This design was run with modified .lib files in place of the original ASAP7 PDK's. Gate delays, capacitances and power were changed (see the excerpt below), so these are not the results of the original ASAP7. The PDK's .lef, .gds and wire RC files are unchanged.

File: config.mk
export PLATFORM = asap7
export DESIGN_NAME = fetch_queue_flat
export DESIGN_NICKNAME = d
export VERILOG_FILES = /design/src/rtl/fetch_queue_pkg.sv /design/src/rtl/fetch_queue_if.sv /design/src/rtl/fetch_queue_fifo.sv /design/src/rtl/fetch_queue.sv /design/src/flat_wrapper.sv
export SDC_FILE = /design/constraint.sdc
export NUM_CORES = 1
export LEC_CHECK = 0
export BUFFER_PORTS_ARGS = -buffer_cell BUFx2_ASAP7_75t_R
export CAP_MARGIN = 30
export CORE_ASPECT_RATIO = 1.4
export CORE_MARGIN = 2
export CORE_UTILIZATION = 55
export CORNER = TC
export DETAILED_ROUTE_END_ITERATION = 8
export MAX_ROUTING_LAYER = M5
export PLACE_DENSITY = 0.9
export SLEW_MARGIN = 0
export SYNTH_ARGS = -nofsm -noshare
export SYNTH_HDL_FRONTEND = slang
export SYNTH_HIERARCHICAL = 1
export SYNTH_MINIMUM_KEEP_SIZE = 0
export SYNTH_SLANG_ARGS = --single-unit
export TC_NLDM_LIB_FILES = /design/modified/asap7sc7p5t_AO_RVT_TT_nldm_211120.lib /design/modified/asap7sc7p5t_INVBUF_RVT_TT_nldm_220122.lib /design/modified/asap7sc7p5t_OA_RVT_TT_nldm_211120.lib /design/modified/asap7sc7p5t_SIMPLE_RVT_TT_nldm_211120.lib /design/modified/asap7sc7p5t_SEQ_RVT_TT_nldm_220123.lib
File: constraint.sdc
# times in ps, capacitances in fF
create_clock -name clk_i -period 800 [get_ports clk_i]
set_clock_uncertainty 15 [all_clocks]
set_input_delay 160 -clock clk_i [delete_from_list [all_inputs] [get_ports clk_i]]
set_output_delay 160 -clock clk_i [all_outputs]
set_load 3 [all_outputs]
File: src/rtl/fetch_queue_pkg.sv
// fetch_pkg: shared constants, queue entry type and width helper for the fetch queue.
package fetch_pkg;
    localparam int INST_W = 32;
    localparam logic [INST_W-1:0] NOP_INST = 32'h0000_0013;
    localparam int XLEN_DEF = 32;
    typedef struct packed {
        logic [XLEN_DEF-1:0] pc;
        logic [INST_W-1:0]   inst;
    } fq_entry_t;
    function automatic int cnt_w(input int n);
        return $clog2(n + 1);
    endfunction
endpackage

File: src/rtl/fetch_queue_if.sv
// fetch_queue_if: instruction-memory request/response and decode handshake signals.
interface fetch_queue_if #(parameter int XLEN = 32);
    logic                        imem_req_o;
    logic [XLEN-1:0]             imem_addr_o;
    logic                        imem_rvalid_i;
    logic [fetch_pkg::INST_W-1:0] imem_rdata_i;
    logic                        inst_valid_o;
    logic [fetch_pkg::INST_W-1:0] inst_o;
    logic [XLEN-1:0]             pc_o;
    logic                        inst_ready_i;
    modport master (
        output imem_req_o, imem_addr_o, inst_valid_o, inst_o, pc_o,
        input  imem_rvalid_i, imem_rdata_i, inst_ready_i
    );
    modport slave (
        input  imem_req_o, imem_addr_o, inst_valid_o, inst_o, pc_o,
        output imem_rvalid_i, imem_rdata_i, inst_ready_i
    );
endinterface

File: src/rtl/fetch_queue_fifo.sv
// fq_fifo: DEPTH-entry FIFO with flush; pointers carry an extra wrap bit for full/empty.
module fq_fifo
    import fetch_pkg::*;
#(
    parameter int  DEPTH = 4,
    parameter type T     = fq_entry_t
) (
    input  logic                     clk_i,
    input  logic                     rst_i,
    input  logic                     i_push,
    input  logic                     i_pop,
    input  logic                     i_flush,
    input  T                         i_data,
    output T                         o_data,
    output logic                     o_full,
    output logic                     o_empty,
    output logic [$clog2(DEPTH):0]   o_count
);
    localparam int AW = $clog2(DEPTH);
    logic [AW:0] r_wp, r_rp;
    T            r_mem [DEPTH];

    assign o_count = r_wp - r_rp;
    assign o_empty = r_wp == r_rp;
    assign o_full  = (r_wp[AW] != r_rp[AW]) && (r_wp[AW-1:0] == r_rp[AW-1:0]);
    assign o_data  = r_mem[r_rp[AW-1:0]];

    always_ff @(posedge clk_i or posedge rst_i) begin
        if (rst_i) begin
            r_wp <= '0;
            r_rp <= '0;
        end else if (i_flush) begin
            r_wp <= '0;
            r_rp <= '0;
        end else begin
            if (i_push) r_wp <= r_wp + (AW+1)'(1);
            if (i_pop)  r_rp <= r_rp + (AW+1)'(1);
        end
    end

    always_ff @(posedge clk_i) begin
        if (i_push && !i_flush) r_mem[r_wp[AW-1:0]] <= i_data;
    end

    // credit accounting upstream must make this impossible
    assert property (@(posedge clk_i) disable iff (rst_i) !(i_push && o_full && !i_flush));
endmodule

File: src/rtl/fetch_queue.sv
// fetch_queue: credit-limited sequential prefetch into a DEPTH-entry queue with redirect flush.
// Define FETCH_QUEUE_BYPASS_EN to forward a response straight to decode when the queue is empty.
module fetch_queue
    import fetch_pkg::*;
#(
    parameter int              XLEN     = 32,
    parameter int              DEPTH    = 4,
    parameter logic [XLEN-1:0] RESET_PC = '0,
    parameter int              PC_STEP  = 4
) (
    input  logic                     clk_i,
    input  logic                     rst_i,
    input  logic                     start_i,
    input  logic                     redirect_i,
    input  logic [XLEN-1:0]          redirect_pc_i,
    output logic [cnt_w(DEPTH)-1:0]  occupancy_o,
    fetch_queue_if.master            bus
);
    localparam int CW = cnt_w(DEPTH);
    typedef struct packed {
        logic [XLEN-1:0]   pc;
        logic [INST_W-1:0] inst;
    } entry_t;

    logic [XLEN-1:0] r_pc, r_rsp_pc;
    logic [CW-1:0]   r_out, r_drop;
    logic [CW-1:0]   w_count;
    logic            w_empty, w_full, w_accept, w_byp, w_valid, w_push, w_pop, w_req;
    entry_t          w_head, w_wdata;

    assign w_wdata  = '{pc: r_rsp_pc, inst: bus.imem_rdata_i};
    assign w_accept = bus.imem_rvalid_i & (r_drop == '0);
`ifdef FETCH_QUEUE_BYPASS_EN
    assign w_byp    = w_empty & w_accept & ~redirect_i;
`else
    assign w_byp    = 1'b0;
`endif
    assign w_valid  = (~w_empty | w_byp) & ~redirect_i;
    assign w_pop    = ~w_empty & w_valid & bus.inst_ready_i;
    assign w_push   = w_accept & ~redirect_i & ~(w_byp & bus.inst_ready_i);
    assign w_req    = ~rst_i & start_i & ~redirect_i & ~w_full &
                      (({1'b0, w_count} + {1'b0, r_out}) < (CW+1)'(DEPTH));

    assign bus.imem_req_o   = w_req;
    assign bus.imem_addr_o  = r_pc;
    assign bus.inst_valid_o = w_valid;
    assign bus.inst_o       = w_valid ? (w_empty ? bus.imem_rdata_i : w_head.inst) : '0;
    assign bus.pc_o         = w_valid ? (w_empty ? r_rsp_pc : w_head.pc) : '0;
    assign occupancy_o      = w_count;

    fq_fifo #(.DEPTH(DEPTH), .T(entry_t)) u_fifo (
        .clk_i   (clk_i),
        .rst_i   (rst_i),
        .i_push  (w_push),
        .i_pop   (w_pop),
        .i_flush (redirect_i),
        .i_data  (w_wdata),
        .o_data  (w_head),
        .o_full  (w_full),
        .o_empty (w_empty),
        .o_count (w_count)
    );

    // responses still in flight at a redirect belong to the old path and are dropped
    always_ff @(posedge clk_i or posedge rst_i) begin
        if (rst_i) begin
            r_pc     <= RESET_PC;
            r_rsp_pc <= RESET_PC;
            r_out    <= '0;
            r_drop   <= '0;
        end else begin
            r_out <= r_out + CW'(w_req) - CW'(bus.imem_rvalid_i);
            if (redirect_i) begin
                r_pc     <= {redirect_pc_i[XLEN-1:2], 2'b00};
                r_rsp_pc <= {redirect_pc_i[XLEN-1:2], 2'b00};
                r_drop   <= r_out - CW'(bus.imem_rvalid_i);
            end else begin
                if (w_req) r_pc <= r_pc + XLEN'(PC_STEP);
                if (w_accept) r_rsp_pc <= r_rsp_pc + XLEN'(PC_STEP);
                if (bus.imem_rvalid_i && !w_accept) r_drop <= r_drop - CW'(1);
            end
        end
    end
endmodule

File: src/flat_wrapper.sv
// flat-port wrapper written by rule: the top's interface ports become plain ports
module fetch_queue_flat import fetch_pkg::*;
#(
    parameter int              XLEN     = 32,
    parameter int              DEPTH    = 4,
    parameter logic [XLEN-1:0] RESET_PC = '0,
    parameter int              PC_STEP  = 4
)
  (clk_i, rst_i, start_i, redirect_i, redirect_pc_i, occupancy_o, bus_imem_req_o, bus_imem_addr_o, bus_inst_valid_o, bus_inst_o, bus_pc_o, bus_imem_rvalid_i, bus_imem_rdata_i, bus_inst_ready_i);
  fetch_queue_if #(.XLEN(XLEN)) bus_i ();
  input  logic clk_i;
  input  logic rst_i;
  input  logic start_i;
  input  logic redirect_i;
  input  logic [XLEN-1:0] redirect_pc_i;
  output logic [cnt_w(DEPTH)-1:0] occupancy_o;
  output wire logic [$bits(bus_i.imem_req_o)-1:0] bus_imem_req_o;
  output wire logic [$bits(bus_i.imem_addr_o)-1:0] bus_imem_addr_o;
  output wire logic [$bits(bus_i.inst_valid_o)-1:0] bus_inst_valid_o;
  output wire logic [$bits(bus_i.inst_o)-1:0] bus_inst_o;
  output wire logic [$bits(bus_i.pc_o)-1:0] bus_pc_o;
  input wire logic [$bits(bus_i.imem_rvalid_i)-1:0] bus_imem_rvalid_i;
  input wire logic [$bits(bus_i.imem_rdata_i)-1:0] bus_imem_rdata_i;
  input wire logic [$bits(bus_i.inst_ready_i)-1:0] bus_inst_ready_i;
  assign bus_imem_req_o = bus_i.imem_req_o;
  assign bus_imem_addr_o = bus_i.imem_addr_o;
  assign bus_inst_valid_o = bus_i.inst_valid_o;
  assign bus_inst_o = bus_i.inst_o;
  assign bus_pc_o = bus_i.pc_o;
  assign bus_i.imem_rvalid_i = bus_imem_rvalid_i;
  assign bus_i.imem_rdata_i = bus_imem_rdata_i;
  assign bus_i.inst_ready_i = bus_inst_ready_i;
  fetch_queue #(.XLEN(XLEN), .DEPTH(DEPTH), .RESET_PC(RESET_PC), .PC_STEP(PC_STEP)) u_core (.clk_i(clk_i), .rst_i(rst_i), .start_i(start_i), .redirect_i(redirect_i), .redirect_pc_i(redirect_pc_i), .occupancy_o(occupancy_o), .bus(bus_i));
endmodule
File: asap7_excerpts/config.mk
# Excerpt of asap7/config.mk
# A value set with ?= is a default, which the design's own settings replace.
export DONT_USE_CELLS          = *x1p*_ASAP7* *xp*_ASAP7*
export DONT_USE_CELLS          += SDF* ICG*
export MIN_ROUTING_LAYER       ?= M2
export MIN_CLK_ROUTING_LAYER   ?= M4
export MAX_ROUTING_LAYER       ?= M7
File: asap7_excerpts/tech.lef
# Excerpt of asap7/lef/asap7_tech_1x_201209.lef
LAYER M2
  TYPE ROUTING ;
  DIRECTION HORIZONTAL ;
  WIDTH 0.018 ;
  PITCH 0.045 0.036 ;
END M2
LAYER M3
  TYPE ROUTING ;
  DIRECTION VERTICAL ;
  PITCH 0.036 ;
  WIDTH 0.018 ;
END M3
LAYER M4
  TYPE ROUTING ;
  DIRECTION HORIZONTAL ;
  PITCH 0.048 ;
  WIDTH 0.024 ;
END M4
LAYER M5
  TYPE ROUTING ;
  DIRECTION VERTICAL ;
  PITCH 0.048 ;
  WIDTH 0.024 ;
END M5
LAYER M6
  TYPE ROUTING ;
  DIRECTION HORIZONTAL ;
  PITCH 0.064 ;
  WIDTH 0.032 ;
END M6
LAYER M7
  TYPE ROUTING ;
  DIRECTION VERTICAL ;
  PITCH 0.064 ;
  WIDTH 0.032 ;
  TYPE ROUTING ;
  DIRECTION VERTICAL ;
END M7
# Excerpt of asap7/lef/asap7sc7p5t_28_R_1x_220121a.lef
SITE asap7sc7p5t
  CLASS CORE ;
  SIZE 0.054 BY 0.270 ;
END asap7sc7p5t
File: asap7_excerpts/setRC.tcl
# Excerpt of asap7/setRC.tcl
# Resistance in kohm and capacitance in fF, per um of wire. Final timing uses extracted values instead.
set_layer_rc -layer M2 -resistance 4.62311E-02 -capacitance 1.84542E-01
set_layer_rc -layer M3 -resistance 3.63251E-02 -capacitance 1.53955E-01
set_layer_rc -layer M4 -resistance 2.03083E-02 -capacitance 1.89434E-01
set_layer_rc -layer M5 -resistance 1.93005E-02 -capacitance 1.71593E-01
set_layer_rc -layer M6 -resistance 1.18619E-02 -capacitance 1.76146E-01
set_layer_rc -layer M7 -resistance 1.25311E-02 -capacitance 1.47030E-01
set_wire_rc -signal -resistance 3.23151E-02 -capacitance 1.73323E-01
set_wire_rc -clock -resistance 5.13971E-02 -capacitance 1.44549E-01
File: asap7_excerpts/modified/cells.lib
/* modified .lib: these are not the original PDK's values */
/* Excerpt of the modified library that the flow read. Cells: for some kinds of gate, the type with
   the most total area after synthesis (run 1). It also covers part of the worst setup path after
   layout (run 1). Some of that path's arcs have their delay table, with only the index points near
   the path's slews and loads. Of an arc's conditions, only those that set its delay on the path are
   kept. The other tables are samples, cut to their first index points. All files have the units and
   conditions of the first. Everything else is left out. */
/* /design/modified/asap7sc7p5t_AO_RVT_TT_nldm_211120.lib (modified) */
library (asap7sc7p5t_AO_RVT_TT_nldm_211120) {
  delay_model : table_lookup;
  capacitive_load_unit (1,ff);
  leakage_power_unit : "1pW";
  time_unit : "1ps";
  voltage_unit : "1V";
  input_threshold_pct_fall : 50;
  input_threshold_pct_rise : 50;
  nom_voltage : 0.7;
  output_threshold_pct_fall : 50;
  output_threshold_pct_rise : 50;
  slew_lower_threshold_pct_fall : 10;
  slew_lower_threshold_pct_rise : 10;
  slew_upper_threshold_pct_fall : 90;
  slew_upper_threshold_pct_rise : 90;
  lu_table_template (delay_template_7x7_x1) {
    variable_1 : input_net_transition;
    variable_2 : total_output_net_capacitance;
  }
  power_lut_template (power_template_7x7_x1) {
    variable_1 : input_transition_time;
    variable_2 : total_output_net_capacitance;
  }
  cell (AO21x1_ASAP7_75t_R) {
    area : 0.08748;
    leakage_power () {
      value : 65.5198;
    }
    pin (Y) {
      direction : output;
      function : "(A1 * A2) + (B)";
      timing () {
        related_pin : "B";
        timing_sense : positive_unate;
        timing_type : combinational;
        when : "(!A1 * A2)";
        cell_fall (delay_template_7x7_x1) {
          index_1 ("20, 40");
          index_2 ("0.72, 1.44, 2.88");
          values ( \
            "42.3419, 47.5556, 56.6238", \
            "49.7797, 55.1692, 64.3848" \
          );
        }
      }
      internal_power () {
        related_pin : "B";
        when : "(!A1 * !A2)";
        rise_power (power_template_7x7_x1) {
          index_1 ("5, 10");
          index_2 ("0.72, 1.44");
          values ( \
            "0.0859112, 0.0893571", \
            "0.0823752, 0.0856264" \
          );
        }
      }
    }
    pin (A1) {
      direction : input;
      capacitance : 0.461501;
    }
    pin (A2) {
      direction : input;
      capacitance : 0.473117;
    }
    pin (B) {
      direction : input;
      capacitance : 0.473712;
    }
  }
}
/* /design/modified/asap7sc7p5t_INVBUF_RVT_TT_nldm_220122.lib (modified) */
library (asap7sc7p5t_INVBUF_RVT_TT_nldm_211120) {
  lu_table_template (delay_template_7x7_x1) {
    variable_1 : input_net_transition;
    variable_2 : total_output_net_capacitance;
  }
  cell (BUFx2_ASAP7_75t_R) {
    area : 0.0729;
    leakage_power () {
      value : 111.869;
    }
    pin (Y) {
      direction : output;
      function : "A";
    }
    pin (A) {
      direction : input;
      capacitance : 0.496879;
    }
  }
  cell (BUFx6f_ASAP7_75t_R) {
    area : 0.1458;
    pin (Y) {
      direction : output;
      function : "A";
      timing () {
        related_pin : "A";
        timing_sense : positive_unate;
        timing_type : combinational;
        cell_fall (delay_template_7x7_x1) {
          index_1 ("5, 10, 20, 40");
          index_2 ("2.88, 5.76, 11.52");
          values ( \
            "29.6503, 33.855, 40.8859", \
            "33.0724, 37.2807, 44.3257", \
            "39.7569, 43.9055, 50.9513", \
            "51.0018, 55.3563, 62.6469" \
          );
        }
      }
    }
    pin (A) {
      direction : input;
      capacitance : 1.11867;
    }
  }
  cell (INVx1_ASAP7_75t_R) {
    area : 0.04374;
    leakage_power () {
      value : 36.8343;
    }
    pin (Y) {
      direction : output;
      function : "!A";
      timing () {
        related_pin : "A";
        timing_sense : negative_unate;
        timing_type : combinational;
        cell_rise (delay_template_7x7_x1) {
          index_1 ("5, 10");
          index_2 ("0.72, 1.44");
          values ( \
            "11.3277, 16.1396", \
            "14.267, 19.0501" \
          );
        }
      }
    }
    pin (A) {
      direction : input;
      capacitance : 0.51454;
    }
  }
}
/* /design/modified/asap7sc7p5t_OA_RVT_TT_nldm_211120.lib (modified) */
library (asap7sc7p5t_OA_RVT_TT_nldm_211120) {
  lu_table_template (delay_template_7x7_x1) {
    variable_1 : input_net_transition;
    variable_2 : total_output_net_capacitance;
  }
  cell (OA211x2_ASAP7_75t_R) {
    area : 0.11664;
    leakage_power () {
      value : 107.743;
    }
    pin (Y) {
      direction : output;
      function : "(A1 * B * C) + (A2 * B * C)";
      timing () {
        related_pin : "B";
        timing_sense : positive_unate;
        timing_type : combinational;
        when : "(A1 * A2 * C)";
        cell_fall (delay_template_7x7_x1) {
          index_1 ("5, 10, 20");
          index_2 ("1.44, 2.88");
          values ( \
            "56.8458, 63.3405", \
            "59.6733, 66.2225", \
            "65.02, 71.5376" \
          );
        }
      }
    }
    pin (A1) {
      direction : input;
      capacitance : 0.507616;
    }
    pin (A2) {
      direction : input;
      capacitance : 0.537584;
    }
    pin (B) {
      direction : input;
      capacitance : 0.409564;
    }
    pin (C) {
      direction : input;
      capacitance : 0.420632;
    }
  }
}
/* /design/modified/asap7sc7p5t_SIMPLE_RVT_TT_nldm_211120.lib (modified) */
library (asap7sc7p5t_SIMPLE_RVT_TT_nldm_211120) {
  lu_table_template (delay_template_7x7_x1) {
    variable_1 : input_net_transition;
    variable_2 : total_output_net_capacitance;
  }
  power_lut_template (power_template_7x7_x1) {
    variable_1 : input_transition_time;
    variable_2 : total_output_net_capacitance;
  }
  cell (AND2x2_ASAP7_75t_R) {
    area : 0.08748;
    pin (Y) {
      direction : output;
      function : "(A * B)";
      timing () {
        related_pin : "B";
        timing_sense : positive_unate;
        timing_type : combinational;
        cell_fall (delay_template_7x7_x1) {
          index_1 ("20, 40, 80");
          index_2 ("1.44, 2.88");
          values ( \
            "35.3401, 39.8227", \
            "44.7073, 49.3454", \
            "57.9008, 62.842" \
          );
        }
      }
    }
    pin (A) {
      direction : input;
      capacitance : 0.507492;
    }
    pin (B) {
      direction : input;
      capacitance : 0.552638;
    }
  }
  cell (AND5x1_ASAP7_75t_R) {
    area : 0.11664;
    leakage_power () {
      value : 79.7913;
    }
    pin (Y) {
      direction : output;
      function : "(A * B * C * D * E)";
      internal_power () {
        related_pin : "E";
        rise_power (power_template_7x7_x1) {
          index_1 ("5, 10");
          index_2 ("5.76, 11.52");
          values ( \
            "0.0763217, 0.0781645", \
            "0.0751766, 0.0770326" \
          );
        }
      }
    }
    pin (A) {
      direction : input;
      capacitance : 0.541227;
    }
    pin (B) {
      direction : input;
      capacitance : 0.491045;
    }
    pin (C) {
      direction : input;
      capacitance : 0.490071;
    }
    pin (D) {
      direction : input;
      capacitance : 0.491582;
    }
    pin (E) {
      direction : input;
      capacitance : 0.530275;
    }
  }
  cell (FAx1_ASAP7_75t_R) {
    area : 0.20412;
    leakage_power () {
      value : 148.532;
    }
    pin (CON) {
      direction : output;
      function : "(!A * !B) + (!A * !CI) + (!B * !CI)";
      timing () {
        related_pin : "A";
        timing_sense : negative_unate;
        timing_type : combinational;
        cell_rise (delay_template_7x7_x1) {
          index_1 ("5, 10, 20");
          index_2 ("0.72, 1.44, 2.88");
          values ( \
            "38.2757, 49.5037, 71.837", \
            "41.464, 52.7992, 75.1051", \
            "47.1689, 58.4899, 80.8847" \
          );
        }
      }
    }
    pin (SN) {
      direction : output;
      function : "(A * B * !CI) + (A * !B * CI) + (!A * B * CI) + (!A * !B * !CI)";
    }
    pin (A) {
      direction : input;
      capacitance : 1.66253;
    }
    pin (B) {
      direction : input;
      capacitance : 1.81701;
    }
    pin (CI) {
      direction : input;
      capacitance : 1.35996;
    }
  }
  cell (NAND2x1_ASAP7_75t_R) {
    area : 0.08748;
    leakage_power () {
      value : 76.6378;
    }
    pin (Y) {
      direction : output;
      function : "(!A) + (!B)";
      timing () {
        related_pin : "A";
        timing_sense : negative_unate;
        timing_type : combinational;
        cell_fall (delay_template_7x7_x1) {
          index_1 ("20, 40");
          index_2 ("0.72, 1.44");
          values ( \
            "11.3813, 14.0608", \
            "14.148, 17.4507" \
          );
        }
      }
    }
    pin (A) {
      direction : input;
      capacitance : 1.16842;
    }
    pin (B) {
      direction : input;
      capacitance : 1.16859;
    }
  }
  cell (NOR2x1_ASAP7_75t_R) {
    area : 0.08748;
    leakage_power () {
      value : 41.0314;
    }
    pin (Y) {
      direction : output;
      function : "(!A * !B)";
      timing () {
        related_pin : "A";
        timing_sense : negative_unate;
        timing_type : combinational;
        cell_rise (delay_template_7x7_x1) {
          index_1 ("5, 10");
          index_2 ("0.72, 1.44, 2.88");
          values ( \
            "16.2383, 21.1471, 30.8174", \
            "18.869, 23.8165, 33.5372" \
          );
        }
      }
    }
    pin (A) {
      direction : input;
      capacitance : 1.11151;
    }
    pin (B) {
      direction : input;
      capacitance : 1.12907;
    }
  }
  cell (OR5x1_ASAP7_75t_R) {
    area : 0.11664;
    leakage_power () {
      value : 46.0933;
    }
    pin (Y) {
      direction : output;
      function : "(A) + (B) + (C) + (D) + (E)";
      timing () {
        related_pin : "A";
        timing_sense : positive_unate;
        timing_type : combinational;
        cell_rise (delay_template_7x7_x1) {
          index_1 ("5, 10");
          index_2 ("0.72, 1.44");
          values ( \
            "24.4811, 29.2714", \
            "27.0439, 31.7963" \
          );
        }
      }
    }
    pin (A) {
      direction : input;
      capacitance : 0.490828;
    }
    pin (B) {
      direction : input;
      capacitance : 0.446184;
    }
    pin (C) {
      direction : input;
      capacitance : 0.444606;
    }
    pin (D) {
      direction : input;
      capacitance : 0.445204;
    }
    pin (E) {
      direction : input;
      capacitance : 0.480647;
    }
  }
  cell (TIEHIx1_ASAP7_75t_R) {
    area : 0.04374;
    leakage_power () {
      value : 0.47349;
    }
    pin (H) {
      direction : output;
      function : "1";
    }
  }
  cell (XNOR2x2_ASAP7_75t_R) {
    area : 0.16038;
    leakage_power () {
      value : 241.268;
    }
    pin (Y) {
      direction : output;
      function : "(A * B) + (!A * !B)";
      timing () {
        related_pin : "A";
        timing_sense : positive_unate;
        timing_type : combinational;
        when : "B";
        cell_rise (delay_template_7x7_x1) {
          index_1 ("5, 10");
          index_2 ("1.44, 2.88, 5.76");
          values ( \
            "26.8129, 31.338, 39.109", \
            "28.2266, 32.7511, 40.5236" \
          );
        }
      }
    }
    pin (A) {
      direction : input;
      capacitance : 1.06992;
    }
    pin (B) {
      direction : input;
      capacitance : 1.03438;
    }
  }
}
/* /design/modified/asap7sc7p5t_SEQ_RVT_TT_nldm_220123.lib (modified) */
library (asap7sc7p5t_SEQ_RVT_TT_nldm_220123) {
  lu_table_template (delay_template_7x7) {
    variable_1 : input_net_transition;
    variable_2 : total_output_net_capacitance;
  }
  power_lut_template (passive_power_template_7x1) {
    variable_1 : input_transition_time;
  }
  cell (DFFASRHQNx1_ASAP7_75t_R) {
    area : 0.37908;
    pin (QN) {
      direction : output;
      function : "IQN";
      timing () {
        related_pin : "CLK";
        timing_sense : non_unate;
        timing_type : rising_edge;
        cell_rise (delay_template_7x7) {
          index_1 ("20, 40, 80");
          index_2 ("2.88, 5.76");
          values ( \
            "96.0286, 115.35", \
            "103.665, 122.992", \
            "114.492, 133.818" \
          );
        }
      }
    }
    pin (CLK) {
      direction : input;
      capacitance : 0.41198;
    }
    pin (D) {
      direction : input;
      capacitance : 0.499894;
    }
    pin (RESETN) {
      direction : input;
      capacitance : 0.658413;
    }
    pin (SETN) {
      direction : input;
      capacitance : 0.960711;
    }
    ff (IQN,IQNN) {
      clear : "!SETN";
      clocked_on : "CLK";
      next_state : "!D";
      preset : "!RESETN";
    }
  }
  cell (DFFHQNx1_ASAP7_75t_R) {
    area : 0.2916;
    leakage_power () {
      value : 163.113;
    }
    pin (QN) {
      direction : output;
      function : "IQN";
    }
    pin (CLK) {
      direction : input;
      capacitance : 0.422515;
      internal_power () {
        when : "(!D * !QN)";
        fall_power (passive_power_template_7x1) {
          index_1 ("5, 10, 20");
          values ( \
            "0.413163, 0.410692, 0.406444" \
          );
        }
      }
    }
    pin (D) {
      direction : input;
      capacitance : 0.497352;
    }
    ff (IQN,IQNN) {
      clocked_on : "CLK";
      next_state : "!D";
    }
  }
}
Results with the modified .lib:
== Cells and area after synthesis (run 1), for the excerpt's cell types ==
{| class="wikitable"
|+ Instances and area
! cell type !! count !! area (µm²)
|-
| DFFHQNx1 || 256 || 74.650
|-
| AO21x1 || 385 || 33.680
|-
| DFFASRHQNx1 || 72 || 27.294
|-
| AND5x1 || 195 || 22.745
|-
| INVx1 || 337 || 14.740
|-
| BUFx2 || 148 || 10.789
|-
| OR5x1 || 74 || 8.631
|-
| AND2x2 || 97 || 8.486
|-
| OA211x2 || 67 || 7.815
|-
| NAND2x1 || 77 || 6.736
|-
| NOR2x1 || 75 || 6.561
|-
| BUFx6f || 44 || 6.415
|-
| XNOR2x2 || 34 || 5.453
|-
| FAx1 || 2 || 0.408
|-
| TIEHIx1 || 2 || 0.087
|-
| types not in the excerpt (23) || 237 || 23.853
|-
| total || 2102 || 258.343
|}

== Slew, load and delay along the final worst setup path (run 1) ==
Loads are pin plus wire capacitance. Wire resistance can move a delay away from a plain table lookup.

* Path kind: register -> output
* Clock arrival at the launching flip-flop: 176.8 ps

{| class="wikitable"
|+ Arcs
! cell type !! timing arc !! transitions !! wire delay to the input (ps) !! input slew (ps) !! fanout !! load (fF) !! arc delay (ps) !! output arrival (ps)
|-
| DFFASRHQNx1 || CLK->QN || rise->rise || 0.0 || 32.2 || 3 || 4.04 || 108.4 || 285.1
|-
| BUFx12f || A->Y || rise->rise || 0.3 || 69.2 || 3 || 5.35 || 55.5 || 341.0
|-
| BUFx12f || A->Y || rise->rise || 0.4 || 20.6 || 24 || 42.71 || 57.8 || 399.2
|-
| BUFx16f || A->Y || rise->rise || 14.9 || 90.9 || 7 || 9.81 || 72.2 || 486.3
|-
| NAND2x1 || A->Y || rise->fall || 1.3 || 27.7 || 1 || 0.55 || 11.7 || 499.4
|-
| OA211x2 || B->Y || fall->fall || 0.1 || 14.2 || 1 || 0.71 || 58.6 || 558.0
|-
| AO21x1 || B->Y || fall->fall || 0.1 || 21.7 || 1 || 1.91 || 51.0 || 609.1
|-
| AND2x2 || B->Y || fall->fall || 0.5 || 34.7 || 1 || 1.17 || 41.3 || 650.9
|-
| BUFx6f || A->Y || fall->fall || 0.1 || 13.9 || 1 || 3.36 || 36.2 || 687.2
|}

* Arrival time: 687.6 ps
* Data required time: 625.0 ps
* Path slack: -62.6 ps

Results with the modified .lib:
==> report_table.html, run 1 <==
<table>
<tr><th>Metric</th><th>Value</th></tr>
<tr><th colspan="2">Drt</th></tr>
<tr><td>Routed wl M3</td><td>3242 um</td></tr>
<tr><td>Antenna Violating Nets Remaining</td><td>0</td></tr>
<tr><td>Routed wire length per instance</td><td>2.651 um</td></tr>
<tr><td>Vias per cell</td><td>8.406</td></tr>
<tr><td>DR pass1 iterations</td><td>4</td></tr>
<tr><td>DRT iter0 DRCs</td><td>679</td></tr>
<tr><td>Post-route M2 wirelength</td><td>2136 um</td></tr>
<tr><td>Sum of routed wire length over all layers</td><td>6439 um</td></tr>
<tr><td>Routed via count</td><td>20.42k</td></tr>
<tr><td>Remaining routing DRC violations</td><td>0</td></tr>
<tr><td>WL M4</td><td>922 um</td></tr>
<tr><th colspan="2">Timing</th></tr>
<tr><td>Post-route minimum period</td><td>862.6 ps</td></tr>
<tr><td>Post-route clock period utilization</td><td>1.078</td></tr>
<tr><td>Peak Freq</td><td>1159 MHz</td></tr>
<tr><td>Number of endpoints with negative hold slack in the final report</td><td>0</td></tr>
<tr><td>Accumulated negative setup slack</td><td>-3230 ps</td></tr>
<tr><td>Transition at the pin with the smallest max-transition slack</td><td>336.6 ps</td></tr>
<tr><td>Final WS setup</td><td>-62.62 ps</td></tr>
<tr><td>Max transition margin</td><td>-0.05189</td></tr>
<tr><td>Unrepaired setup endpoints after global routing</td><td>yes</td></tr>
<tr><td>Final hold slack</td><td>7.810 ps</td></tr>
<tr><td>Final number of max-transition violations</td><td>30</td></tr>
<tr><td>Setup violators final</td><td>66</td></tr>
<tr><th colspan="2">Critical path</th></tr>
<tr><td>Arrival time of the worst setup path</td><td>688 ps</td></tr>
<tr><td>Critical path launch point</td><td>u_core/u_fifo/r_rp[0]</td></tr>
<tr><td>Data required time of the critical path</td><td>625 ps</td></tr>
<tr><td>Kind of capture point of the worst setup path</td><td>output port</td></tr>
<tr><td>Kind of start point of the critical path</td><td>flop</td></tr>
<tr><td>Worst r2r dst</td><td>u_core/u_fifo/r_mem[1][1]</td></tr>
<tr><td>Reg-to-Reg Start</td><td>u_core/u_fifo/r_wp[0]</td></tr>
<tr><td>End point of the critical path</td><td>bus_pc_o[19]</td></tr>
<tr><td>Highest fanout seen on the critical path</td><td>24</td></tr>
<tr><td>Number of cells on the worst reg-to-reg path</td><td>5</td></tr>
<tr><td>Internal reg-to-reg setup slack</td><td>34 ps</td></tr>
<tr><td>Category of the most critical setup path</td><td>reg2out</td></tr>
<tr><th colspan="2">GRT</th></tr>
<tr><td>Global-route wire length before repair</td><td>9798 um</td></tr>
<tr><td>Overflow after GRT</td><td>0</td></tr>
<tr><td>Overall global routing resource usage</td><td>0.1439</td></tr>
<tr><td>Vias in the first global route</td><td>18.66k</td></tr>
<tr><td>Pin count of the biggest net entering global routing</td><td>118</td></tr>
<tr><th colspan="2">Placed design</th></tr>
<tr><td>Final estimated routing congestion in global placement</td><td>0.6207</td></tr>
<tr><td>Worst slack at placement</td><td>56.59 ps</td></tr>
<tr><td>HPWL after DPL</td><td>3619 um</td></tr>
<tr><td>Count of input and output buffers</td><td>166</td></tr>
<tr><th colspan="2">Finish</th></tr>
<tr><td>Filler Cell Count</td><td>2,082</td></tr>
<tr><td>Antenna diode instance count</td><td>0</td></tr>
<tr><td>Ratio of cells with drive above 1 in the final layout</td><td>0.2642</td></tr>
<tr><td>Most common library cell in the layout ignoring fill and taps</td><td>AO21x1_ASAP7_75t_R</td></tr>
<tr><td>Synthesis-to-layout area growth</td><td>11.48%</td></tr>
<tr><td>Most frequent cells in the layout</td><td>385 x AO21x1_ASAP7_75t_R, 333 x INVx1_ASAP7_75t_R, 256 x DFFHQNx1_ASAP7_75t_R</td></tr>
<tr><td>Final core utilization</td><td>0.6217</td></tr>
<tr><td># nets final</td><td>2,301</td></tr>
<tr><th colspan="2">Floorplanning</th></tr>
<tr><td>Y dimension of the die</td><td>29.64 um</td></tr>
<tr><td>Total I/O pin count</td><td>171</td></tr>
<tr><td>Die outline area</td><td>661.5 um2</td></tr>
<tr><td>Std cell rows</td><td>94</td></tr>
<tr><td>Die span in x</td><td>22.32 um</td></tr>
<tr><td>Starting utilization of the core area</td><td>0.5577</td></tr>
<tr><td>Core region area</td><td>463.2 um2</td></tr>
<tr><th colspan="2">CTS</th></tr>
<tr><td>Clock Sink Count</td><td>328</td></tr>
<tr><td>Clock Path Buffers</td><td>3</td></tr>
<tr><td>Root Buffer Master</td><td>BUFx8_ASAP7_75t_R</td></tr>
<tr><td>Number of CTS-inserted buffers</td><td>18</td></tr>
<tr><td>Htree depth</td><td>1</td></tr>
<tr><td>CTS tree</td><td>done</td></tr>
<tr><td>Worst skew pair latency</td><td>177 ps</td></tr>
<tr><td>Clock-pin transition on the worst setup and hold timing paths</td><td>32 ps</td></tr>
<tr><th colspan="2">Power</th></tr>
<tr><td>Pleak</td><td>216.5 nW</td></tr>
<tr><td>Peak ir drop on the vdd network</td><td>1659 uV</td></tr>
<tr><td>Power per Cell Area</td><td>4064 nW/um2</td></tr>
<tr><td>Pwr Total</td><td>0.001171 W</td></tr>
<tr><th colspan="2">Worst hold path</th></tr>
<tr><td>Kind of path behind the tightest hold check</td><td>in2reg</td></tr>
<tr><th colspan="2">Flow run</th></tr>
<tr><td># Max-Cap Violations</td><td>0</td></tr>
<tr><th colspan="2">Synthesis</th></tr>
<tr><td>Instance count of the mapped netlist</td><td>2,102</td></tr>
<tr><td>Library cells used by synthesis</td><td>38</td></tr>
<tr><td>Average instance area after synthesis</td><td>0.1229 um2</td></tr>
<tr><td>Flops &amp; latches, synth</td><td>328</td></tr>
<tr><td>Portion of the post-synthesis area used by sequential elements</td><td>0.3946</td></tr>
<tr><td>Number of warning messages in the yosys log</td><td>34</td></tr>
<tr><td>Netlist Area Pre-Place</td><td>258.3 um2</td></tr>
<tr><th colspan="2">Run status</th></tr>
<tr><td>Violated checks</td><td>slew limit, setup timing</td></tr>
<tr><td>Result of the run</td><td>finished with violations</td></tr>
</table>
==> power by group <==
part / switching, W / leakage, nW / total [W] / internal [W]
combinational: 0.000194 / 159 / 0.000360 / 0.000166
clock: 0.000157 / 8.92 / 0.000353 / 0.000196
sequential: 0.0000365 / 48.9 / 0.000457 / 0.000421
total: 0.000388 / 217 / 0.00117 / 0.000783
==> area by class of cell <==
class	count	area, um2	area share
Tie cell	82	3.587	0.01245
Sequential cell	328	101.9	0.3540
Clock buffer	27	6.765	0.02349
Tap cell	188	5.482	0.01903
Clock inverter	5	0.6853	0.002379
Inverter	342	15.35	0.05331
Multi-Input combinational cell	1210	124.5	0.4323
Timing Repair Buffer	247	29.68	0.1031
==> metal layers <==
layer  vias up  share of wire  track usage
M1        7498              -            -
M2       10730           0.33       0.2513
M3        2025           0.50       0.2351
M4         164           0.14      0.03070
M5           0          0.021      0.01759
M6           0              0            -
M7           -              0            -
==> Yosys cell counts, drive strengths merged <==
library cell  number  share of area
AO221              5         0.0028
AOI21              3         0.0014
TIEHI              2        0.00034
AND4               7         0.0028
TIELO              1        0.00017
AND5             195          0.088
AO21             396           0.13
AND2              97          0.033
AOI211             1        0.00068
AND3              17         0.0058
OR4               20         0.0079
NOR2              76          0.026
XOR2               1        0.00062
AO32              12         0.0054
OA211             67          0.030
DFFHQN           256           0.29
OR5               74          0.033
NAND3              1        0.00062
FA                 2         0.0016
OR2               18         0.0061
OA21              70          0.028
INV              342          0.058
BUF              219          0.076
XNOR2             34          0.021
DFFASRHQN         72           0.11
NOR3               1        0.00062
OAI21             10         0.0045
AO22               6         0.0030
OR3               20         0.0068
NAND2             77          0.026
==> sequential cells by signal, summed over array words and instances, names as in the netlist <==
signal / cells
u_core/r_rsp_pc: 30
u_core/r_out: 3
u_core/u_fifo/r_wp: 3
u_core/u_fifo/r_rp: 3
u_core/r_drop: 3
u_core/bus.imem_addr_o: 30
u_core/u_fifo/r_mem: 256
==> critical path: stages, from the launching register on <==
cell	delay [ps]
DFFASRHQNx1_ASAP7_75t_R	108
BUFx12f_ASAP7_75t_R	56
BUFx12f_ASAP7_75t_R	58
BUFx16f_ASAP7_75t_R	72
NAND2x1_ASAP7_75t_R	12
OA211x2_ASAP7_75t_R	59
AO21x1_ASAP7_75t_R	51
AND2x2_ASAP7_75t_R	41
BUFx6f_ASAP7_75t_R	36
==> repair_timing <==
item | CTS | global route
pin swaps | 2 | 5
resized for setup | 300 | 8
setup buffers | 14 | 0
hold endpoints to repair | 5 | 0
hold buffers | 1 | 0
setup endpoints to repair | 66 | 66
cloned | 26 | 0
==> how the worst min path moves through the flow <==
stage | from | end | slack [ps] | cells after the start
2_1_floorplan | u_core/u_fifo/r_mem[0][0] | u_core/u_fifo/r_mem[0][0] | 86 | 2
3_3_place_gp | u_core/u_fifo/r_mem[0][20] | u_core/u_fifo/r_mem[0][20] | 89 | 2
3_5_place_dp | u_core/u_fifo/r_mem[0][32] | u_core/u_fifo/r_mem[0][32] | 89 | 2
4_1_cts | redirect_pc_i[28] | u_core/r_rsp_pc[28] | 2 | 3
5_1_grt | redirect_pc_i[24] | u_core/r_rsp_pc[24] | 1 | 3
6_report | redirect_pc_i[24] | u_core/r_rsp_pc[24] | 8 | 3
==> logic make-up after synthesis <==
logic type                 Yosys count  share of synthesized area
other                                3                  0.0005079
DFF                                328                     0.3946
AOI/OAI and AO/OA                  570                     0.2105
and+or+nand+nor                    603                     0.2369
adders and majority gates            2                   0.001580
xor gates and xnor gates            35                    0.02173
buffers and inverters              561                     0.1343
==> stage by stage <==
step | instances | area, um2
3_3_place_gp | 2356 | 264.7
4_1_cts | 2429 | 287.6
2_1_floorplan | 2181 | 261.9
5_1_grt | 2429 | 288.0
3_5_place_dp | 2356 | 264.7
6_report | 2429 | 288.0
Note: power is estimated with default switching activity, not from simulation.
==> inputs of run 2 (changes only) <==
--- a/config.mk
+++ b/config.mk
@@ -8,7 +8,7 @@
 export BUFFER_PORTS_ARGS = -buffer_cell BUFx2_ASAP7_75t_R
 export CAP_MARGIN = 30
 export CORE_ASPECT_RATIO = 1.4
-export CORE_MARGIN = 2
+export CORE_MARGIN = 1
 export CORE_UTILIZATION = 55
 export CORNER = TC
 export DETAILED_ROUTE_END_ITERATION = 8
Results with the modified .lib:
==> report_table.html, run 2 (synthesized netlist as in run 1, its figures left out) <==
<table>
<tr><th>Metric</th><th>Value</th></tr>
<tr><th colspan="2">Finish</th></tr>
<tr><td>Antenna diode instance count</td><td>0 (unchanged)</td></tr>
<tr><td>Ratio of cells with drive above 1 in the final layout</td><td>0.2629 (-0.001221)</td></tr>
<tr><td># nets final</td><td>2,300 (-0.043%)</td></tr>
<tr><td>Layout Cell Area excl Fill</td><td>283.8 um2 (-1.5%)</td></tr>
<tr><td>Synthesis-to-layout area growth</td><td>9.854%</td></tr>
<tr><td>Most frequent cells in the layout</td><td>385 x AO21x1_ASAP7_75t_R, 333 x INVx1_ASAP7_75t_R, 256 x DFFHQNx1_ASAP7_75t_R</td></tr>
<tr><td>Max reg flops</td><td>256 (unchanged)</td></tr>
<tr><td>Filler Cell Count</td><td>2,090 (+0.38%)</td></tr>
<tr><td>Final cell count without fillers</td><td>2,428 (-0.041%)</td></tr>
<tr><td>Most common library cell in the layout ignoring fill and taps</td><td>AO21x1_ASAP7_75t_R</td></tr>
<tr><th colspan="2">Placed design</th></tr>
<tr><td>Placed cell count</td><td>2,359 (+0.13%)</td></tr>
<tr><td>Final estimated routing congestion in global placement</td><td>0.6170 (-0.60%)</td></tr>
<tr><td>DP Area</td><td>264.5 um2 (about the same)</td></tr>
<tr><td>Count of input and output buffers</td><td>166 (unchanged)</td></tr>
<tr><td>HPWL after DPL</td><td>3547 um (-2.0%)</td></tr>
<tr><th colspan="2">Timing</th></tr>
<tr><td>Post-route minimum period</td><td>857.2 ps (-5.386 ps)</td></tr>
<tr><td>Unrepaired setup endpoints after global routing</td><td>yes</td></tr>
<tr><td>Final WS setup</td><td>-57.23 ps (+5.386 ps)</td></tr>
<tr><td>Final number of max-transition violations</td><td>50 (+67%)</td></tr>
<tr><td>Max transition margin</td><td>-0.04566 (+0.006235)</td></tr>
<tr><td>Transition at the pin with the smallest max-transition slack</td><td>334.6 ps (-1.995 ps)</td></tr>
<tr><td>Peak Freq</td><td>1167 MHz (+0.63%)</td></tr>
<tr><td>Number of endpoints with negative hold slack in the final report</td><td>0 (unchanged)</td></tr>
<tr><td>Setup violators final</td><td>66 (unchanged)</td></tr>
<tr><td>Post-route clock period utilization</td><td>1.072 (-0.006732)</td></tr>
<tr><th colspan="2">Drt</th></tr>
<tr><td>DRT iter0 DRCs</td><td>593 (-13%)</td></tr>
<tr><td>Routed wire length per instance</td><td>2.600 um (-1.9%)</td></tr>
<tr><td>Remaining routing DRC violations</td><td>0 (unchanged)</td></tr>
<tr><td>Routed via count</td><td>20.47k (+0.24%)</td></tr>
<tr><td>Vias per cell</td><td>8.429 (+0.28%)</td></tr>
<tr><td>Sum of routed wire length over all layers</td><td>6314 um (-1.9%)</td></tr>
<tr><td>DR pass1 iterations</td><td>5 (+1)</td></tr>
<tr><td>Antenna Violating Nets Remaining</td><td>0 (unchanged)</td></tr>
<tr><th colspan="2">CTS</th></tr>
<tr><td>Clock-pin transition on the worst setup and hold timing paths</td><td>33 ps (about the same)</td></tr>
<tr><td>Clock Path Buffers</td><td>3 (unchanged)</td></tr>
<tr><td>Htree depth</td><td>1 (unchanged)</td></tr>
<tr><td>CTS tree</td><td>done</td></tr>
<tr><td>Root Buffer Master</td><td>BUFx8_ASAP7_75t_R</td></tr>
<tr><td>Clock Sink Count</td><td>328 (unchanged)</td></tr>
<tr><td>Worst skew pair latency</td><td>176 ps (about the same)</td></tr>
<tr><td>Number of CTS-inserted buffers</td><td>18 (unchanged)</td></tr>
<tr><th colspan="2">Critical path</th></tr>
<tr><td>Critical path launch point</td><td>u_core/u_fifo/r_rp[0]</td></tr>
<tr><td>Category of the most critical setup path</td><td>reg2out</td></tr>
<tr><td>Arrival time of the worst setup path</td><td>682 ps (-5 ps)</td></tr>
<tr><td>Kind of capture point of the worst setup path</td><td>output port</td></tr>
<tr><td>Internal reg-to-reg setup slack</td><td>38 ps (+4 ps)</td></tr>
<tr><td>Highest fanout seen on the critical path</td><td>22 (-8.3%)</td></tr>
<tr><td>Worst r2r dst</td><td>u_core/bus.imem_addr_o[17]</td></tr>
<tr><td>Reg-to-Reg Start</td><td>u_core/u_fifo/r_rp[0]</td></tr>
<tr><td>Number of cells on the worst reg-to-reg path</td><td>12 (+7)</td></tr>
<tr><td>Kind of start point of the critical path</td><td>flop</td></tr>
<tr><td>End point of the critical path</td><td>bus_inst_o[6]</td></tr>
<tr><td>Data required time of the critical path</td><td>625 ps (about the same)</td></tr>
<tr><th colspan="2">Floorplanning</th></tr>
<tr><td>Y dimension of the die</td><td>27.64 um (-6.7%)</td></tr>
<tr><td>Starting utilization of the core area</td><td>0.5577 (unchanged)</td></tr>
<tr><td>Die span in x</td><td>20.32 um (-9.0%)</td></tr>
<tr><td>Total I/O pin count</td><td>171 (unchanged)</td></tr>
<tr><td>Std cell rows</td><td>94 (unchanged)</td></tr>
<tr><td>Core region area</td><td>463.2 um2 (unchanged)</td></tr>
<tr><td>Die outline area</td><td>561.6 um2 (-15%)</td></tr>
<tr><th colspan="2">GRT</th></tr>
<tr><td>Overflow after GRT</td><td>0 (unchanged)</td></tr>
<tr><td>Pin count of the biggest net entering global routing</td><td>130 (+10%)</td></tr>
<tr><td>Global-route wire length before repair</td><td>9444 um (-3.6%)</td></tr>
<tr><td>Vias in the first global route</td><td>18.58k (-0.41%)</td></tr>
<tr><td>Overall global routing resource usage</td><td>0.1661 (+0.02220)</td></tr>
<tr><th colspan="2">Worst hold path</th></tr>
<tr><td>Kind of path behind the tightest hold check</td><td>in2reg</td></tr>
<tr><th colspan="2">Power</th></tr>
<tr><td>Pleak</td><td>205.2 nW (-5.2%)</td></tr>
<tr><td>Power per Cell Area</td><td>4064 nW/um2 (about the same)</td></tr>
<tr><td>Reported net switching power</td><td>0.0003839 W (-0.93%)</td></tr>
<tr><td>Part of the total power dissipated in the clock network</td><td>0.302 (about the same)</td></tr>
<tr><td>Combinational group share of total power</td><td>0.302 (-0.006)</td></tr>
<tr><td>Net switching fraction of the power</td><td>0.3329 (+0.001818)</td></tr>
<tr><td>Peak ir drop on the vdd network</td><td>1881 uV (+13%)</td></tr>
<tr><td>Power Internal</td><td>0.0007693 W (-1.7%)</td></tr>
<tr><td>Part of the power in registers</td><td>0.396 (+0.005)</td></tr>
<tr><th colspan="2">Flow run</th></tr>
<tr><td># Max-Cap Violations</td><td>0 (unchanged)</td></tr>
<tr><th colspan="2">Run status</th></tr>
<tr><td>Violated checks</td><td>slew limit, setup timing</td></tr>
<tr><td>Result of the run</td><td>finished with violations</td></tr>
</table>
run 2: cell count changes in the layout (fill, tap and decap cells not counted), moves of 2 or more:
cell	delta
BUFx12f_ASAP7_75t_R	-4
AND2x4_ASAP7_75t_R	-18
INVx3_ASAP7_75t_R	+4
BUFx6f_ASAP7_75t_R	-34
BUFx3_ASAP7_75t_R	+22
AND2x2_ASAP7_75t_R	+18
INVx4_ASAP7_75t_R	-3
CKINVDCx5p33_ASAP7_75t_R	+2
BUFx4f_ASAP7_75t_R	+2
BUFx2_ASAP7_75t_R	+12
run 2: stage by stage:
step	hold WS, ps	TNS, ps	utilization	worst slack, ps	total power (W)
2_1_floorplan	86.33	0	-	2.096	0.0007429
3_3_place_gp	88.46	0	0.5709	64.68	0.0007773
3_5_place_dp	88.10	0	0.5709	44.61	0.0007852
4_1_cts	1.940	-2469	0.6030	-63.26	0.001136
5_1_grt	2.210	-4052	0.6126	-78.56	0.001182
6_report	9.774	-2722	0.6126	-57.23	0.001153
run 2: layer usage:
layer | wire (um) | up-vias | global-route usage
M1 | - | 7497 | -
M2 | 2015 | 10840 | 0.2840
M3 | 3283 | 1961 | 0.2808
M4 | 845 | 166 | 0.02780
M5 | 171 | 0 | 0.02401
M6 | 0 | 0 | -
M7 | 0 | - | -
run 2: final cells by class:
cell class              count  area [um2]  area share
multi-input cells        1210       123.3      0.4346
repair inverters            1     0.08748   0.0003082
clock inverters             9       1.181    0.004161
clock buffers              23       6.357     0.02240
repair buffers            245       26.40     0.09304
flip-flops and latches    328       101.9      0.3592
inverters                 342       15.41     0.05430
tie cells                  82       3.587     0.01264
well taps                 188       5.482     0.01932
run 2: worst min path at each step:
| stage | startpoint | end | cells after the start |
|---|---|---|---|
| 2_1_floorplan | u_core/u_fifo/r_mem[0][0] | u_core/u_fifo/r_mem[0][0] | 2 |
| 3_3_place_gp | u_core/u_fifo/r_mem[0][9] | u_core/u_fifo/r_mem[0][9] | 2 |
| 3_5_place_dp | u_core/u_fifo/r_mem[0][22] | u_core/u_fifo/r_mem[0][22] | 2 |
| 4_1_cts | redirect_pc_i[28] | u_core/r_rsp_pc[28] | 3 |
| 5_1_grt | redirect_pc_i[18] | u_core/r_rsp_pc[18] | 2 |
| 6_report | redirect_pc_i[24] | u_core/r_rsp_pc[24] | 3 |
run 2: worst max-delay path, cell delays in order, from the launching register on:
cell and delay, ps:
DFFASRHQNx1_ASAP7_75t_R 110, BUFx3_ASAP7_75t_R 61, XNOR2x2_ASAP7_75t_R 40, AND3x4_ASAP7_75t_R 42, NOR2x2_ASAP7_75t_R 60, BUFx12f_ASAP7_75t_R 90, AND2x2_ASAP7_75t_R 46, BUFx2_ASAP7_75t_R 48
run 2: power by group through the flow:
stage / Clock (W) / Combinational [W] / Sequential [W]
after detailed placement: 0 / 0.000314 / 0.000472
after global placement: 0 / 0.000308 / 0.000470
after CTS: 0.000347 / 0.000333 / 0.000457
after global routing: 0.000360 / 0.000361 / 0.000460
final: 0.000348 / 0.000348 / 0.000457
after floorplan: 0 / 0.000277 / 0.000466
run 2: timing repair:
| item | CTS | global route |
|---|---|---|
| gates cloned | 17 | 8 |
| setup buffers | 11 | 0 |
| hold endpoints to repair | 6 | 1 |
| pin swaps | 6 | 22 |
| resized for setup | 135 | 96 |
| endpoints found under the setup margin | 65 | 66 |
| hold buffers | 1 | 1 |
==> inputs of run 3 (changes only) <==
--- a/config.mk
+++ b/config.mk
@@ -9,11 +9,12 @@
 export CAP_MARGIN = 30
 export CORE_ASPECT_RATIO = 1.4
 export CORE_MARGIN = 1
-export CORE_UTILIZATION = 55
+export CORE_UTILIZATION = 65
 export CORNER = TC
 export DETAILED_ROUTE_END_ITERATION = 8
+export GPL_ROUTABILITY_DRIVEN = 0
 export MAX_ROUTING_LAYER = M5
-export PLACE_DENSITY = 0.9
+export PLACE_DENSITY = 0.95
 export SLEW_MARGIN = 0
 export SYNTH_ARGS = -nofsm -noshare
 export SYNTH_HDL_FRONTEND = slang
==> constraint.sdc (replaced) <==
# times in ps, capacitances in fF
create_clock -name clk_i -period 1045 [get_ports clk_i]
set_clock_uncertainty 15 [all_clocks]
set_input_delay 209 -clock clk_i [delete_from_list [all_inputs] [get_ports clk_i]]
set_output_delay 209 -clock clk_i [all_outputs]
set_load 3 [all_outputs]
Results with the modified .lib:
==> report_table.html, run 3 (synthesized netlist as in run 1, its figures left out) <==
<table>
<tr><th>Metric</th><th>Value</th></tr>
<tr><th colspan="2">Power</th></tr>
<tr><td>Power per Cell Area</td><td>3158 nW/um2 (-22%)</td></tr>
<tr><td>Power Internal</td><td>0.0005762 W (-25%)</td></tr>
<tr><td>Peak ir drop on the vdd network</td><td>1505 uV (-20%)</td></tr>
<tr><td>Part of the power in registers</td><td>0.409 (+0.013)</td></tr>
<tr><td>Pwr Total</td><td>0.0008557 W (-26%)</td></tr>
<tr><td>Net switching fraction of the power</td><td>0.3264 (-0.006420)</td></tr>
<tr><td>Reported net switching power</td><td>0.0002794 W (-27%)</td></tr>
<tr><td>Part of the total power dissipated in the clock network</td><td>0.306 (+0.004)</td></tr>
<tr><td>Pleak</td><td>176.3 nW (-14%)</td></tr>
<tr><td>Combinational group share of total power</td><td>0.285 (-0.017)</td></tr>
<tr><th colspan="2">Floorplanning</th></tr>
<tr><td>Starting utilization of the core area</td><td>0.6549 (+0.09718)</td></tr>
<tr><td>Die outline area</td><td>482.3 um2 (-14%)</td></tr>
<tr><td>Die span in x</td><td>18.85 um (-7.2%)</td></tr>
<tr><td>Std cell rows</td><td>87 (-7.4%)</td></tr>
<tr><td>Total I/O pin count</td><td>171 (unchanged)</td></tr>
<tr><td>Core region area</td><td>394.5 um2 (-15%)</td></tr>
<tr><td>Y dimension of the die</td><td>25.59 um (-7.4%)</td></tr>
<tr><th colspan="2">Critical path</th></tr>
<tr><td>Peak per-stage delay on the critical path</td><td>123 ps (+12 ps)</td></tr>
<tr><td>CP top delay family</td><td>buffers and inverters</td></tr>
<tr><td>Category of the most critical setup path</td><td>reg2out</td></tr>
<tr><td>Critical-path top delay cell</td><td>BUFx3_ASAP7_75t_R</td></tr>
<tr><td>Critical-path cell list</td><td>BUFx6f -&gt; XNOR2x2 -&gt; AND3x1 -&gt; NOR2x1 -&gt; BUFx3 -&gt; AND2x2 -&gt; BUFx2</td></tr>
<tr><td>Count of buffering cells on the critical path with inverters included</td><td>3 (unchanged)</td></tr>
<tr><td>Data required time of the critical path</td><td>821 ps (+196 ps)</td></tr>
<tr><td>Kind of capture point of the worst setup path</td><td>output port</td></tr>
<tr><td>Kind of start point of the critical path</td><td>flop</td></tr>
<tr><td>Arrival time of the worst setup path</td><td>804 ps (+121 ps)</td></tr>
<tr><td>Highest fanout seen on the critical path</td><td>97 (+340%)</td></tr>
<tr><th colspan="2">Timing</th></tr>
<tr><td>Post-route minimum period</td><td>1028 ps</td></tr>
<tr><td>Peak Freq</td><td>973.2 MHz</td></tr>
<tr><td>Transition at the pin with the smallest max-transition slack</td><td>293.0 ps (-41.60 ps)</td></tr>
<tr><td>Number of endpoints with negative hold slack in the final report</td><td>0 (unchanged)</td></tr>
<tr><td>Post-route clock period utilization</td><td>0.9833</td></tr>
<tr><td>Accumulated negative setup slack</td><td>0 ps (+2722 ps)</td></tr>
<tr><td>Final number of max-transition violations</td><td>0 (-100%)</td></tr>
<tr><td>Max transition margin</td><td>0.08433 (+0.1300)</td></tr>
<tr><td>Unrepaired setup endpoints after global routing</td><td>no</td></tr>
<tr><td>Setup violators final</td><td>0 (-100%)</td></tr>
<tr><th colspan="2">Finish</th></tr>
<tr><td>Max reg flops</td><td>256 (unchanged)</td></tr>
<tr><td>Final cell count without fillers</td><td>2,371 (-2.3%)</td></tr>
<tr><td>Layout Cell Area excl Fill</td><td>271.0 um2 (-4.5%)</td></tr>
<tr><td>Most frequent cells in the layout</td><td>385 x AO21x1_ASAP7_75t_R, 334 x INVx1_ASAP7_75t_R, 256 x DFFHQNx1_ASAP7_75t_R</td></tr>
<tr><td>Most common library cell in the layout ignoring fill and taps</td><td>AO21x1_ASAP7_75t_R</td></tr>
<tr><td>Ratio of cells with drive above 1 in the final layout</td><td>0.2472 (-0.01579)</td></tr>
<tr><td># nets final</td><td>2,258 (-1.8%)</td></tr>
<tr><td>Filler Cell Count</td><td>1,745 (-17%)</td></tr>
<tr><td>Antenna diode instance count</td><td>0 (unchanged)</td></tr>
<tr><td>Synthesis-to-layout area growth</td><td>4.904%</td></tr>
<tr><th colspan="2">Placed design</th></tr>
<tr><td>Placed cell count</td><td>2,335 (-1.0%)</td></tr>
<tr><td>Count of input and output buffers</td><td>166 (unchanged)</td></tr>
<tr><td>DP Area</td><td>263.3 um2 (-0.44%)</td></tr>
<tr><td>HPWL after DPL</td><td>3401 um (-4.1%)</td></tr>
<tr><th colspan="2">GRT</th></tr>
<tr><td>Vias in the first global route</td><td>18.07k (-2.7%)</td></tr>
<tr><td>Pin count of the biggest net entering global routing</td><td>116 (-11%)</td></tr>
<tr><td>Overflow after GRT</td><td>0 (unchanged)</td></tr>
<tr><td>Overall global routing resource usage</td><td>0.1767 (+0.01059)</td></tr>
<tr><td>Global-route wire length before repair</td><td>8812 um (-6.7%)</td></tr>
<tr><th colspan="2">CTS</th></tr>
<tr><td>Worst skew pair latency</td><td>176 ps (about the same)</td></tr>
<tr><td>Clock Path Buffers</td><td>3 (unchanged)</td></tr>
<tr><td>Number of CTS-inserted buffers</td><td>18 (unchanged)</td></tr>
<tr><td>Htree depth</td><td>1 (unchanged)</td></tr>
<tr><td>CTS tree</td><td>done</td></tr>
<tr><td>Clock Sink Count</td><td>328 (unchanged)</td></tr>
<tr><td>Number of hold buffers added after CTS</td><td>0 (-1)</td></tr>
<tr><td>Root Buffer Master</td><td>BUFx8_ASAP7_75t_R</td></tr>
<tr><td>Clock-pin transition on the worst setup and hold timing paths</td><td>31 ps (-2 ps)</td></tr>
<tr><th colspan="2">Drt</th></tr>
<tr><td>Remaining routing DRC violations</td><td>0 (unchanged)</td></tr>
<tr><td>Routed via count</td><td>20.04k (-2.1%)</td></tr>
<tr><td>Routed wire length per instance</td><td>2.391 um (-8.0%)</td></tr>
<tr><td>DR pass1 iterations</td><td>8 (+3)</td></tr>
<tr><td>DRT iter0 DRCs</td><td>718 (+21%)</td></tr>
<tr><td>Sum of routed wire length over all layers</td><td>5670 um (-10%)</td></tr>
<tr><td>Antenna Violating Nets Remaining</td><td>0 (unchanged)</td></tr>
<tr><td>Vias per cell</td><td>8.453 (+0.29%)</td></tr>
<tr><th colspan="2">Run status</th></tr>
<tr><td>Result of the run</td><td>completed</td></tr>
<tr><th colspan="2">Worst hold path</th></tr>
<tr><td>Kind of path behind the tightest hold check</td><td>in2reg</td></tr>
<tr><th colspan="2">Flow run</th></tr>
<tr><td># Max-Cap Violations</td><td>0 (unchanged)</td></tr>
</table>
## run 3: per-stage QoR
step / worst slack (ps) / utilization / hold WS [ps]
2_1_floorplan: 201.4 / - / 86.33
3_3_place_gp: 133.0 / 0.6675 / 88.56
3_5_place_dp: 134.1 / 0.6675 / 88.74
4_1_cts: 7.893 / 0.6857 / 51.14
5_1_grt: 1.012 / 0.6870 / 54.58
6_report: 17.45 / 0.6870 / 59.31
## run 3: final timing paths
kind,startpoint,cells past startpoint,end,slack [ps]
hold reg to reg,u_core/u_fifo/r_mem[0][27],2,u_core/u_fifo/r_mem[0][27],90
setup / recovery,u_core/u_fifo/r_wp[1],7,bus_pc_o[15],17
min in group asynchronous,rst_i,2,u_core/u_fifo/r_wp[0],62
max in group asynchronous,rst_i,3,u_core/r_rsp_pc[28],738
setup reg to reg,u_core/u_fifo/r_rp[1],8,u_core/bus.imem_addr_o[27],218
hold / removal,redirect_pc_i[18],2,u_core/r_rsp_pc[18],59
## run 3: layer usage
metal / track usage / part of all wire / wire [um] / up-vias
M1: - / - / - / 7411
M2: 0.3056 / 0.31 / 1783 / 10510
M3: 0.3016 / 0.52 / 2964 / 1988
M4: 0.02585 / 0.14 / 795 / 137
M5: 0.02073 / 0.022 / 127 / 0
M6: - / 0 / 0 / 0
M7: - / 0 / 0 / -
## run 3: area by class of cell
type	count	area (um2)	area share
multi-input cells	1210	121.6	0.4487
tie cells	82	3.587	0.01323
inverters	342	15.40	0.05681
well taps	174	5.074	0.01872
clock buffers	28	6.648	0.02453
repair buffers	204	16.29	0.06009
clock inverters	3	0.4811	0.001775
flip-flops and latches	328	101.9	0.3762
## run 3: repair_timing
item / 4_1_cts / 5_1_grt
pin swaps: 1 / 0
endpoints found under the setup margin: 64 / 27
setup buffers: 0 / 5
gates resized for setup: 4 / 0
gates cloned: 0 / 0
## run 3: power by group through the flow
stage / registers, W / logic, W / clock network (W)
2_1_floorplan: 0.000357 / 0.000211 / 0
5_1_grt: 0.000353 / 0.000255 / 0.000270
4_1_cts: 0.000350 / 0.000240 / 0.000260
3_3_place_gp: 0.000360 / 0.000233 / 0
3_5_place_dp: 0.000361 / 0.000238 / 0
6_report: 0.000350 / 0.000244 / 0.000262
